## src/rtl/shf_pkg.sv

```systemverilog
// rtl/shf_pkg.sv - shifter operation classes and shared constants
package shf_pkg;

  localparam int SHF_CLSW = 3;

  typedef enum logic [SHF_CLSW-1:0] {
    SHF_ASH = 3'b000,
    SHF_ROT = 3'b001,
    SHF_LZ  = 3'b010,
    SHF_LO  = 3'b011,
    SHF_LSH = 3'b100
  } shf_cls_t;

endpackage

```

## src/rtl/shf_if.sv

```systemverilog
// rtl/shf_if.sv - request/result bundle between the sequencer and the shifter
interface shf_if
  import shf_pkg::*;
#(
  parameter int DATASIZE = 16
) ();

  logic                ps_shf_en;
  logic [SHF_CLSW-1:0] ps_shf_cls;
  logic                ps_shf_hold;
  logic                ps_shf_clrsv;
  logic [DATASIZE-1:0] xb_dtx;
  logic [DATASIZE-1:0] xb_dty;
  logic [DATASIZE-1:0] shf_xb_dt;
  logic                shf_ps_vld;
  logic                shf_ps_sv;
  logic                shf_ps_sz;
  logic                shf_ps_svs;

  modport master (
    output ps_shf_en, ps_shf_cls, ps_shf_hold, ps_shf_clrsv, xb_dtx, xb_dty,
    input  shf_xb_dt, shf_ps_vld, shf_ps_sv, shf_ps_sz, shf_ps_svs
  );

  modport slave (
    input  ps_shf_en, ps_shf_cls, ps_shf_hold, ps_shf_clrsv, xb_dtx, xb_dty,
    output shf_xb_dt, shf_ps_vld, shf_ps_sv, shf_ps_sz, shf_ps_svs
  );

endinterface

```

## src/rtl/shf_lead_cnt.sv

```systemverilog
// rtl/shf_lead_cnt.sv - counts leading bits equal to i_pol (LZ when 0, LO when 1)
module shf_lead_cnt #(
  parameter int DATASIZE = 16,
  parameter int CNTW     = $clog2(DATASIZE) + 1
) (
  input  logic [DATASIZE-1:0] i_data,
  input  logic                i_pol,
  output logic [CNTW-1:0]     o_cnt
);

  // Scanning upward lets the highest mismatching bit win the last assignment.
  always_comb begin
    o_cnt = CNTW'(DATASIZE);
    for (int i = 0; i < DATASIZE; i++) begin
      if (i_data[i] != i_pol) o_cnt = CNTW'(DATASIZE - 1 - i);
    end
  end

endmodule

```

## src/rtl/shf_pipe.sv

```systemverilog
// rtl/shf_pipe.sv - two-stage shift/rotate/leading-count execution unit
module shf_pipe
  import shf_pkg::*;
#(
  parameter int DATASIZE = 16,
  parameter int CNTW     = $clog2(DATASIZE) + 1
) (
  input  logic   clk_exe,
  input  logic   reset,
  shf_if.slave   bus
);

  localparam int LOGW = $clog2(DATASIZE);

  logic                r_s1_vld;
  logic [SHF_CLSW-1:0] r_s1_cls;
  logic [DATASIZE-1:0] r_s1_rx;
  logic [DATASIZE-1:0] r_s1_ry;
  logic [DATASIZE-1:0] r_dt;
  logic                r_vld;
  logic                r_sv;
  logic                r_sz;
  logic                r_svs;

  logic                w_neg;
  logic                w_left;
  logic [DATASIZE-1:0] w_mag;
  logic                w_big;
  logic [LOGW-1:0]     w_amt;
  logic                w_rot;
  logic                w_fill;
  logic [DATASIZE-1:0] w_rx_rev;
  logic [DATASIZE-1:0] w_out_rev;
  logic [DATASIZE-1:0] w_stg [0:LOGW];
  logic [DATASIZE-1:0] w_brl_out;
  logic [DATASIZE-1:0] w_shf;
  logic [DATASIZE-1:0] w_keep;
  logic                w_lost;
  logic [CNTW-1:0]     w_cnt;
  logic [DATASIZE-1:0] w_res;
  logic                w_sv;
  logic                w_sz;

  // Unary minus of the most negative value is itself, whose upper bits make w_big true.
  assign w_neg  = r_s1_ry[DATASIZE-1];
  assign w_left = ~w_neg;
  assign w_mag  = w_neg ? -r_s1_ry : r_s1_ry;
  assign w_big  = |w_mag[DATASIZE-1:LOGW];
  assign w_amt  = w_mag[LOGW-1:0];
  assign w_rot  = (r_s1_cls == SHF_ROT);
  assign w_fill = (r_s1_cls == SHF_ASH) && w_neg && r_s1_rx[DATASIZE-1];

  // Left operations run through the same right-going barrel on bit-reversed data.
  for (genvar g = 0; g < DATASIZE; g++) begin : g_rev
    assign w_rx_rev[g]  = r_s1_rx[DATASIZE-1-g];
    assign w_out_rev[g] = w_stg[LOGW][DATASIZE-1-g];
    assign w_keep[g]    = (w_amt <= LOGW'(DATASIZE - 1 - g));
  end

  assign w_stg[0] = w_left ? w_rx_rev : r_s1_rx;

  for (genvar g = 0; g < LOGW; g++) begin : g_barrel
    logic [2*DATASIZE-1:0] w_ext;
    assign w_ext        = {(w_rot ? w_stg[g] : {DATASIZE{w_fill}}), w_stg[g]};
    assign w_stg[g+1]   = w_amt[g] ? w_ext[(1 << g) +: DATASIZE] : w_stg[g];
  end

  assign w_brl_out = w_left ? w_out_rev : w_stg[LOGW];
  assign w_shf     = (w_big && !w_rot) ? {DATASIZE{w_fill}} : w_brl_out;
  assign w_lost    = w_big ? (|r_s1_rx) : (|(r_s1_rx & ~w_keep));

  shf_lead_cnt #(
    .DATASIZE (DATASIZE),
    .CNTW     (CNTW)
  ) u_lead_cnt (
    .i_data (r_s1_rx),
    .i_pol  (r_s1_cls == SHF_LO),
    .o_cnt  (w_cnt)
  );

  always_comb begin
    w_res = '0;
    w_sv  = 1'b0;
    case (r_s1_cls)
      SHF_ASH: begin
        w_res = w_shf;
        w_sv  = w_left && (w_lost || (w_shf[DATASIZE-1] != r_s1_rx[DATASIZE-1]));
      end
      SHF_LSH: begin
        w_res = w_shf;
        w_sv  = w_left && w_lost;
      end
      SHF_ROT: w_res = w_shf;
      SHF_LZ, SHF_LO: begin
        w_res = {{(DATASIZE-CNTW){1'b0}}, w_cnt};
        w_sv  = (w_cnt == CNTW'(DATASIZE));
      end
      default: w_res = '0;
    endcase
    w_sz = (r_s1_cls <= SHF_LSH) && (w_res == '0);
  end

  always_ff @(posedge clk_exe or negedge reset) begin
    if (!reset) begin
      r_s1_vld <= 1'b0;
      r_s1_cls <= '0;
      r_s1_rx  <= '0;
      r_s1_ry  <= '0;
      r_dt     <= '0;
      r_vld    <= 1'b0;
      r_sv     <= 1'b0;
      r_sz     <= 1'b0;
      r_svs    <= 1'b0;
    end else begin
      if (!bus.ps_shf_hold) begin
        r_s1_vld <= bus.ps_shf_en;
        if (bus.ps_shf_en) begin
          r_s1_cls <= bus.ps_shf_cls;
          r_s1_rx  <= bus.xb_dtx;
          r_s1_ry  <= bus.xb_dty;
        end
        r_vld <= r_s1_vld;
        if (r_s1_vld) begin
          r_dt <= w_res;
          r_sv <= w_sv;
          r_sz <= w_sz;
        end
      end
      // A fresh overflow on the same edge outranks the clear request.
      if (!bus.ps_shf_hold && r_s1_vld && w_sv) r_svs <= 1'b1;
      else if (bus.ps_shf_clrsv)               r_svs <= 1'b0;
    end
  end

  assign bus.shf_xb_dt  = r_dt;
  assign bus.shf_ps_vld = r_vld;
  assign bus.shf_ps_sv  = r_sv;
  assign bus.shf_ps_sz  = r_sz;
  assign bus.shf_ps_svs = r_svs;

endmodule

```

## src/flat_wrapper.sv

```systemverilog
// flat-port wrapper written by rule: the top's interface ports become plain ports
module shf_pipe_flat import shf_pkg::*;
#(
  parameter int DATASIZE = 16,
  parameter int CNTW     = $clog2(DATASIZE) + 1
)
  (clk_exe, reset, bus_ps_shf_en, bus_ps_shf_cls, bus_ps_shf_hold, bus_ps_shf_clrsv, bus_xb_dtx, bus_xb_dty, bus_shf_xb_dt, bus_shf_ps_vld, bus_shf_ps_sv, bus_shf_ps_sz, bus_shf_ps_svs);
  shf_if #(.DATASIZE(DATASIZE)) bus_i ();
  input  logic clk_exe;
  input  logic reset;
  input wire logic [$bits(bus_i.ps_shf_en)-1:0] bus_ps_shf_en;
  input wire logic [$bits(bus_i.ps_shf_cls)-1:0] bus_ps_shf_cls;
  input wire logic [$bits(bus_i.ps_shf_hold)-1:0] bus_ps_shf_hold;
  input wire logic [$bits(bus_i.ps_shf_clrsv)-1:0] bus_ps_shf_clrsv;
  input wire logic [$bits(bus_i.xb_dtx)-1:0] bus_xb_dtx;
  input wire logic [$bits(bus_i.xb_dty)-1:0] bus_xb_dty;
  output wire logic [$bits(bus_i.shf_xb_dt)-1:0] bus_shf_xb_dt;
  output wire logic [$bits(bus_i.shf_ps_vld)-1:0] bus_shf_ps_vld;
  output wire logic [$bits(bus_i.shf_ps_sv)-1:0] bus_shf_ps_sv;
  output wire logic [$bits(bus_i.shf_ps_sz)-1:0] bus_shf_ps_sz;
  output wire logic [$bits(bus_i.shf_ps_svs)-1:0] bus_shf_ps_svs;
  assign bus_i.ps_shf_en = bus_ps_shf_en;
  assign bus_i.ps_shf_cls = bus_ps_shf_cls;
  assign bus_i.ps_shf_hold = bus_ps_shf_hold;
  assign bus_i.ps_shf_clrsv = bus_ps_shf_clrsv;
  assign bus_i.xb_dtx = bus_xb_dtx;
  assign bus_i.xb_dty = bus_xb_dty;
  assign bus_shf_xb_dt = bus_i.shf_xb_dt;
  assign bus_shf_ps_vld = bus_i.shf_ps_vld;
  assign bus_shf_ps_sv = bus_i.shf_ps_sv;
  assign bus_shf_ps_sz = bus_i.shf_ps_sz;
  assign bus_shf_ps_svs = bus_i.shf_ps_svs;
  shf_pipe #(.DATASIZE(DATASIZE), .CNTW(CNTW)) u_core (.clk_exe(clk_exe), .reset(reset), .bus(bus_i));
endmodule
```

## config.mk

```make
export PLATFORM = ihp-sg13g2
export DESIGN_NAME = shf_pipe_flat
export DESIGN_NICKNAME = d
export VERILOG_FILES = /design/src/rtl/shf_pkg.sv /design/src/rtl/shf_if.sv /design/src/rtl/shf_lead_cnt.sv /design/src/rtl/shf_pipe.sv /design/src/flat_wrapper.sv
export SDC_FILE = /design/constraint.sdc
export NUM_CORES = 1
export LEC_CHECK = 0
export BUFFER_PORTS_ARGS = -buffer_cell sg13g2_buf_4
export CORE_ASPECT_RATIO = 1.5
export CORE_MARGIN = 25
export CORE_UTILIZATION = 60
export DETAILED_ROUTE_END_ITERATION = 7
export PLACE_DENSITY = 0.82
export SLEW_MARGIN = 20
export SYNTH_ARGS = -nofsm -noshare
export SYNTH_HDL_FRONTEND = slang
export SYNTH_SLANG_ARGS = --single-unit
```

## constraint.sdc

```tcl
create_clock -name clk_exe -period 2.5 [get_ports clk_exe]
set_input_delay 0.5 -clock clk_exe [delete_from_list [all_inputs] [get_ports clk_exe]]
set_output_delay 0.5 -clock clk_exe [all_outputs]
set_load 0.01 [all_outputs]
```

* Yosys cells after proc, flatten, opt, wreduce, memory -nomap -nowiden
Cells that the tools add are included. Widths: inputs -> output; s select.
Storage, ports and cells: register bits after elaboration 56, latch bits 0, RAM bits 0, memory bits (read-only) 0, input port bits 40, output and inout port bits 20, logic and storage cells 106, memories 0
Operators by class: add/sub/neg operators 1, $mul 0, divide/modulo/power cells 0, magnitude comparators 16, equal/unequal tests 22, shift-type cells 0, mux-type cells 33, bitwise logic cells 4, reduce and logical (&&, ||, !) cells 21
Operator list (count):
- $mux 16 | 8
- $mux 5 | 16
- $pmux 16 s2 | 1
- $reduce_or 16->1 | 2
- $le 4x4->1 const B | 7
- $ne 1x1->1 | 17
- $and 16x16->16 | 1
- $le 4x3->1 const B | 4
- $logic_not 16->1 | 1
- $neg 16->16 | 1
- $not 16->16 | 1
- $reduce_or 12->1 | 1
- $le 4x1->1 const B | 2
- $le 4x2->1 const B | 2
- $logic_and 1x1->1 | 8
- $mux 8 | 1
- $eq 3x2->1 const B | 2
- $eq 5x5->1 const B | 1
- $mux 1 | 4
- $mux 4 | 1
- $reduce_and 2->1 | 2
- $eq 3x1->1 const B | 1
- $eq 3x3->1 const B | 1
- $le 3x3->1 const B | 1
- other kinds (9) | 11

* Depth between registers and ports, before layout
word-level depth 22, depth in mapped cells 12, depth with buffers taken out 9

* Modules after synthesis
From an unflattened synthesis, not the netlist that was laid out.
Second synthesis, totals: cell total of the unflattened synthesis 552, area, all modules 8510.8 um^2
By module, submodules not included:
- shf_pipe | instances 1, cells each 478, area each 7805.1 um^2, seq. area each 2743.4 um^2
- shf_lead_cnt | instances 1, cells each 74, area each 705.7 um^2, seq. area each 0.0 um^2

* Least setup slack after synthesis
No wires, ideal clock.
kind flip-flop to flip-flop, start register u_core.r_s1_ry[0], end register u_core.r_sz (netlist: u_core.bus.shf_ps_sz), library setup time 0.117 ns, data arrival time 1.712 ns, required time 2.383 ns, setup slack 0.671 ns, stages on the path, launching flop included 12, buffers on the path 2, period minus slack after synthesis 1.829 ns, cell sequence dfrbpq_1 > buf_8 > o21ai_1 > xnor2_1 > buf_8 > mux2_1 > mux4_1 > inv_1 > a21oi_1 > a21o_1 > nor4_1 > a21o_1
On the way: cells in the longest elaborated chain, start to end 12, elaborated cells between the ends (all ways) 16, those cells by class 1 x add/sub; 11 x mux; 4 x reduce/logical
RTL lines:
- start, declared | line shf_pipe.sv:18 | logic [DATASIZE-1:0] r_s1_ry;
- start signal, assigned | line shf_pipe.sv:120 | r_s1_ry <= bus.xb_dty;
- $neg 16->16 | line shf_pipe.sv:47 | assign w_mag = w_neg ? -r_s1_ry : r_s1_ry;
- $mux 16 * | line shf_pipe.sv:47
- $mux 16 | line shf_pipe.sv:65 | assign w_stg[g+1] = w_amt[g] ? w_ext[(1 << g) +: DATASIZE] : w_stg[g];
- $mux 2 or $mux 16 (tied branches) | line shf_pipe.sv:64, shf_pipe.sv:65
- $mux 16 or $mux 4 (tied branches) | line shf_pipe.sv:65, shf_pipe.sv:64
- $mux 16 or $mux 8 (tied branches) | line shf_pipe.sv:65, shf_pipe.sv:64
- $mux 16 | line shf_pipe.sv:65
- $mux 16 | line shf_pipe.sv:68 | assign w_brl_out = w_left ? w_out_rev : w_stg[LOGW];
- $mux 16 * | line shf_pipe.sv:69 | assign w_shf = (w_big && !w_rot) ? {DATASIZE{w_fill}} : w_brl_out;
- $pmux 16 s2 * | line shf_pipe.sv:84 | case (r_s1_cls)
- $logic_not 16->1 * | line shf_pipe.sv:100 | w_sz = (r_s1_cls <= SHF_LSH) && (w_res == '0);
- $logic_and 1x1->1 * | line shf_pipe.sv:100
- end signal, assigned | line shf_pipe.sv:126 | r_sz <= w_sz;
- end, declared | line shf_pipe.sv:22 | logic r_sz;
Every way passes the cells marked *; elsewhere a longest branch is shown, timed or not. A chain may end at the register's enable or synchronous reset.

* Worst setup path after layout
Same ends and word-level chain as after synthesis.

==> flow_summary.toml <==
[clock_network]
hold_buffers = 0
clockRootBuffer = "sg13g2_buf_8"
post-cts-setup-buffers = 0
tritoncts.num_buffers = 9
cts-root-to-sink-buffers = 2
h-tree-depth = 3
tritoncts = "done"
path_clk_slew_ps = 40
tritoncts_sinks = 56
insertion_delay_ps = 180
cts_repair_resize_count = 0

[drt]
wl_microns = 19420
viasPerCell = 7.231
drtAntennaViolNets = 0
routed_wire_length_per_instance_microns = 29.70
wl_metal3_microns = 7105
route.layer.metal2.wl_microns = 10060
route.metal4.wl_microns = 2256
top_layer_used = "Metal4"
drt_drc_violations_left = 0
detailedRoute.firstIterationViolations = 455
route.vias.total = 4729
dr_pass1_iterations = 5

[setup_path]
cp_data_arrival_time_ps = 2330
wp_data_required_ps = 2560
worst_setup_path_end_kind = "register"
worstReg2RegStart = "u_core.r_s1_ry[0]"
cp-start-kind = "register"
max_fanout_on_critical_path = 8
critPathKind = "reg2reg"
crit_start = "u_core.r_s1_ry[0]"

[sta]
drv_fanout = 0
report.final.slew_viol_count = 0
setup_total_negative_slack_ps = 0
finalHoldViolations = 0
layout_worst_path_cycle_share = 0.9098
final.setup.worst_slack_ps = 225.4
setup_viol_count_final = 0
max_slew_margin = 0.8273
worst_slew_pin_slew_ps = 433.0
maxClockFrequency_mhz = 439.6
setup_repair_after_global_routing_missed_its_margin = "no"
fin_crit_ps = 2275
skew_ps = 7.596

[floorplan]
fp.coreArea_sq_um = 13860
num_io_pins = 60
die_h_microns = 195.6
die_width_microns = 147.1
die-area_sq_um = 28780
num_tap_cells = 0
floorplan.initialDensity = 0.6122
placementRows = 38

[final_layout]
nNetsFinal = 696
final_layout_size_suffix_gt1_frac = 0.1147
antenna_cells_inserted = 0
area.growth.synth_to_final_pct = 13.26
post-route-util = 0.6934

[placed_design]
port_buffers = 59
routability_congestion_estimate_from_global_placement = 0.5160
dpl.hpwl_microns = 16160
pre_cts_ws_ps = 314.4

[synth]
syn_avg_cell_area_sq_um = 14.96
number_of_distinct_library_cell_variants_in_the_gate_level_netlist_after_synthesis = 30
synth.area.mux_share = 0.2096
synthesis.instances = 567
ys.warnings.count = 1
syn_nets = 607
yosys_register_bits = 56
synth_xor_area_frac = 0.008555
synth_area_sq_um = 8484
post_synthesis_simple_gate_area_fraction = 0.2233
synth_compound_gate_area_share = 0.1627
synth.yosys.seq_area_share = 0.3234
main_combinational_cell_family_by_area_after_synthesis = "simple AND/OR/NAND/NOR gates"

[global_route]
first_pass_grt_wire_length_microns = 30330
aggregate_global_route_resource_usage = 0.09256
grt_start_max_net_pins = 9
grt_overflow = 0
vias_in_the_first_global_route = 4391
antenna_violations_before_repair = 0

[outcome]
status = "complete, no violations"

[pwr]
ir_worst_vdd_mv = 2.406
cellPowerDensity_nw_per_um2 = 330.0
p_leak_nw = 320.8

[run]
cap_violations = 0

[min_path]
hold_path_startpoint = "u_core.bus.shf_xb_dt[5]"
hold_class = "reg2reg"
stage by stage:
step	cell area [sq um]	power [mW]	hold slack (ps)	cells
after floorplan	8484	2.336	287.2	567
after CTS	9609	3.172	287.5	654
final	9609	3.171	283.3	654
after global placement	9397	2.648	273.4	645
after global routing	9609	3.338	304.7	654
after detailed placement	9397	2.687	278.0	645
state kept, by name, indices dropped and copies added, names as in the netlist:
signal and cells:
u_core.bus.shf_ps_svs 1, u_core.r_s1_rx 16, u_core.r_s1_vld 1, u_core.bus.shf_ps_sz 1, u_core.r_s1_cls 3, u_core.bus.shf_ps_vld 1
u_core.bus.shf_ps_sv 1, u_core.bus.shf_xb_dt 16, u_core.r_s1_ry 16
routing by layer:
metal,global-route usage,vias up
Metal5,0,-
Metal4,0.01117,0
Metal3,0.1160,303
Metal2,0.2609,2129
Metal1,-,2297
worst paths after layout:
check | end | slack (ps) | depth (start not counted)
hold reg to reg | u_core.bus.shf_xb_dt[5] | 280 | 2
setup / recovery | u_core.bus.shf_ps_sz | 230 | 10
hold / removal | u_core.bus.shf_xb_dt[5] | 280 | 2
min in group asynchronous | u_core.r_s1_ry[11] | 520 | 1
max in group asynchronous | u_core.bus.shf_xb_dt[13] | 1330 | 4
setup reg to reg | u_core.bus.shf_ps_sz | 230 | 10
layout by cell type (no fill, tap or decap), drive strengths merged, types with 17 or more instances in the layout:
| cell type | count |
|---|---|
| dfrbpq | 56 |
| inv | 23 |
| buf | 141 |
| nand3 | 17 |
| nor3 | 18 |
| o21ai | 59 |
| nand2 | 52 |
| nor2 | 28 |
| a21oi | 28 |
| mux2 | 77 |
| a22oi | 18 |
power breakdown:
part | total (mW) | internal (mW) | switching [mW]
clock | 0.478 | 0.265 | 0.213
sequential | 1.48 | 1.39 | 0.0931
combinational | 1.21 | 0.577 | 0.635
cells in the mapped netlist:
cell type         n  share of area
sg13g2_a21o_1    14          0.021
sg13g2_a21oi_1   28          0.030
sg13g2_a221oi_1  15          0.026
sg13g2_a22oi_1   18          0.023
sg13g2_and2_1    14          0.015
sg13g2_and3_1     7          0.010
sg13g2_and4_1     5         0.0086
sg13g2_buf_1     40          0.034
sg13g2_buf_2      9         0.0096
sg13g2_buf_8      5          0.014
sg13g2_dfrbpq_1  56           0.32
sg13g2_inv_1     23          0.015
sg13g2_mux2_1    77           0.16
sg13g2_mux4_1    10          0.045
sg13g2_nand2_1   51          0.044
sg13g2_nand2_2    1         0.0013
sg13g2_nand2b_1   8         0.0086
sg13g2_nand3_1   17          0.018
sg13g2_nand3b_1   1         0.0015
sg13g2_nand4_1   15          0.019
sg13g2_nor2_1    28          0.024
sg13g2_nor2b_1   14          0.015
sg13g2_nor3_1    18          0.019
sg13g2_nor4_1    11          0.014
sg13g2_o21ai_1   59          0.063
sg13g2_or2_1      8         0.0086
sg13g2_or3_1      5         0.0075
sg13g2_or4_1      5         0.0086
sg13g2_xnor2_1    2         0.0034
sg13g2_xor2_1     3         0.0051
critical path, stage by stage (launching register included):
cell,delay (ps)
sg13g2_dfrbpq_1,260
sg13g2_buf_1,170
sg13g2_and2_1,180
sg13g2_xnor2_1,380
sg13g2_buf_1,260
sg13g2_mux2_1,220
sg13g2_a21o_1,140
sg13g2_nor3_1,100
sg13g2_nand3_1,160
sg13g2_a221oi_1,160
sg13g2_a21o_1,130
cell families after synthesis:
family / count (synthesis)
mux: 87
compound gates: 134
flops: 56
simple gates: 208
xor+xnor: 5
buf+inv: 77
final cells by class:
| class | count | area, sq um |
|---|---|---|
| Multi-Input combinational cell | 434 | 5126 |
| Fill cell | 698 | 4249 |
| Sequential cell | 56 | 2743 |
| Timing Repair Buffer | 132 | 1403 |
| Clock buffer | 9 | 212.3 |
| Inverter | 23 | 125.2 |
(Power assumes the default switching activity.)
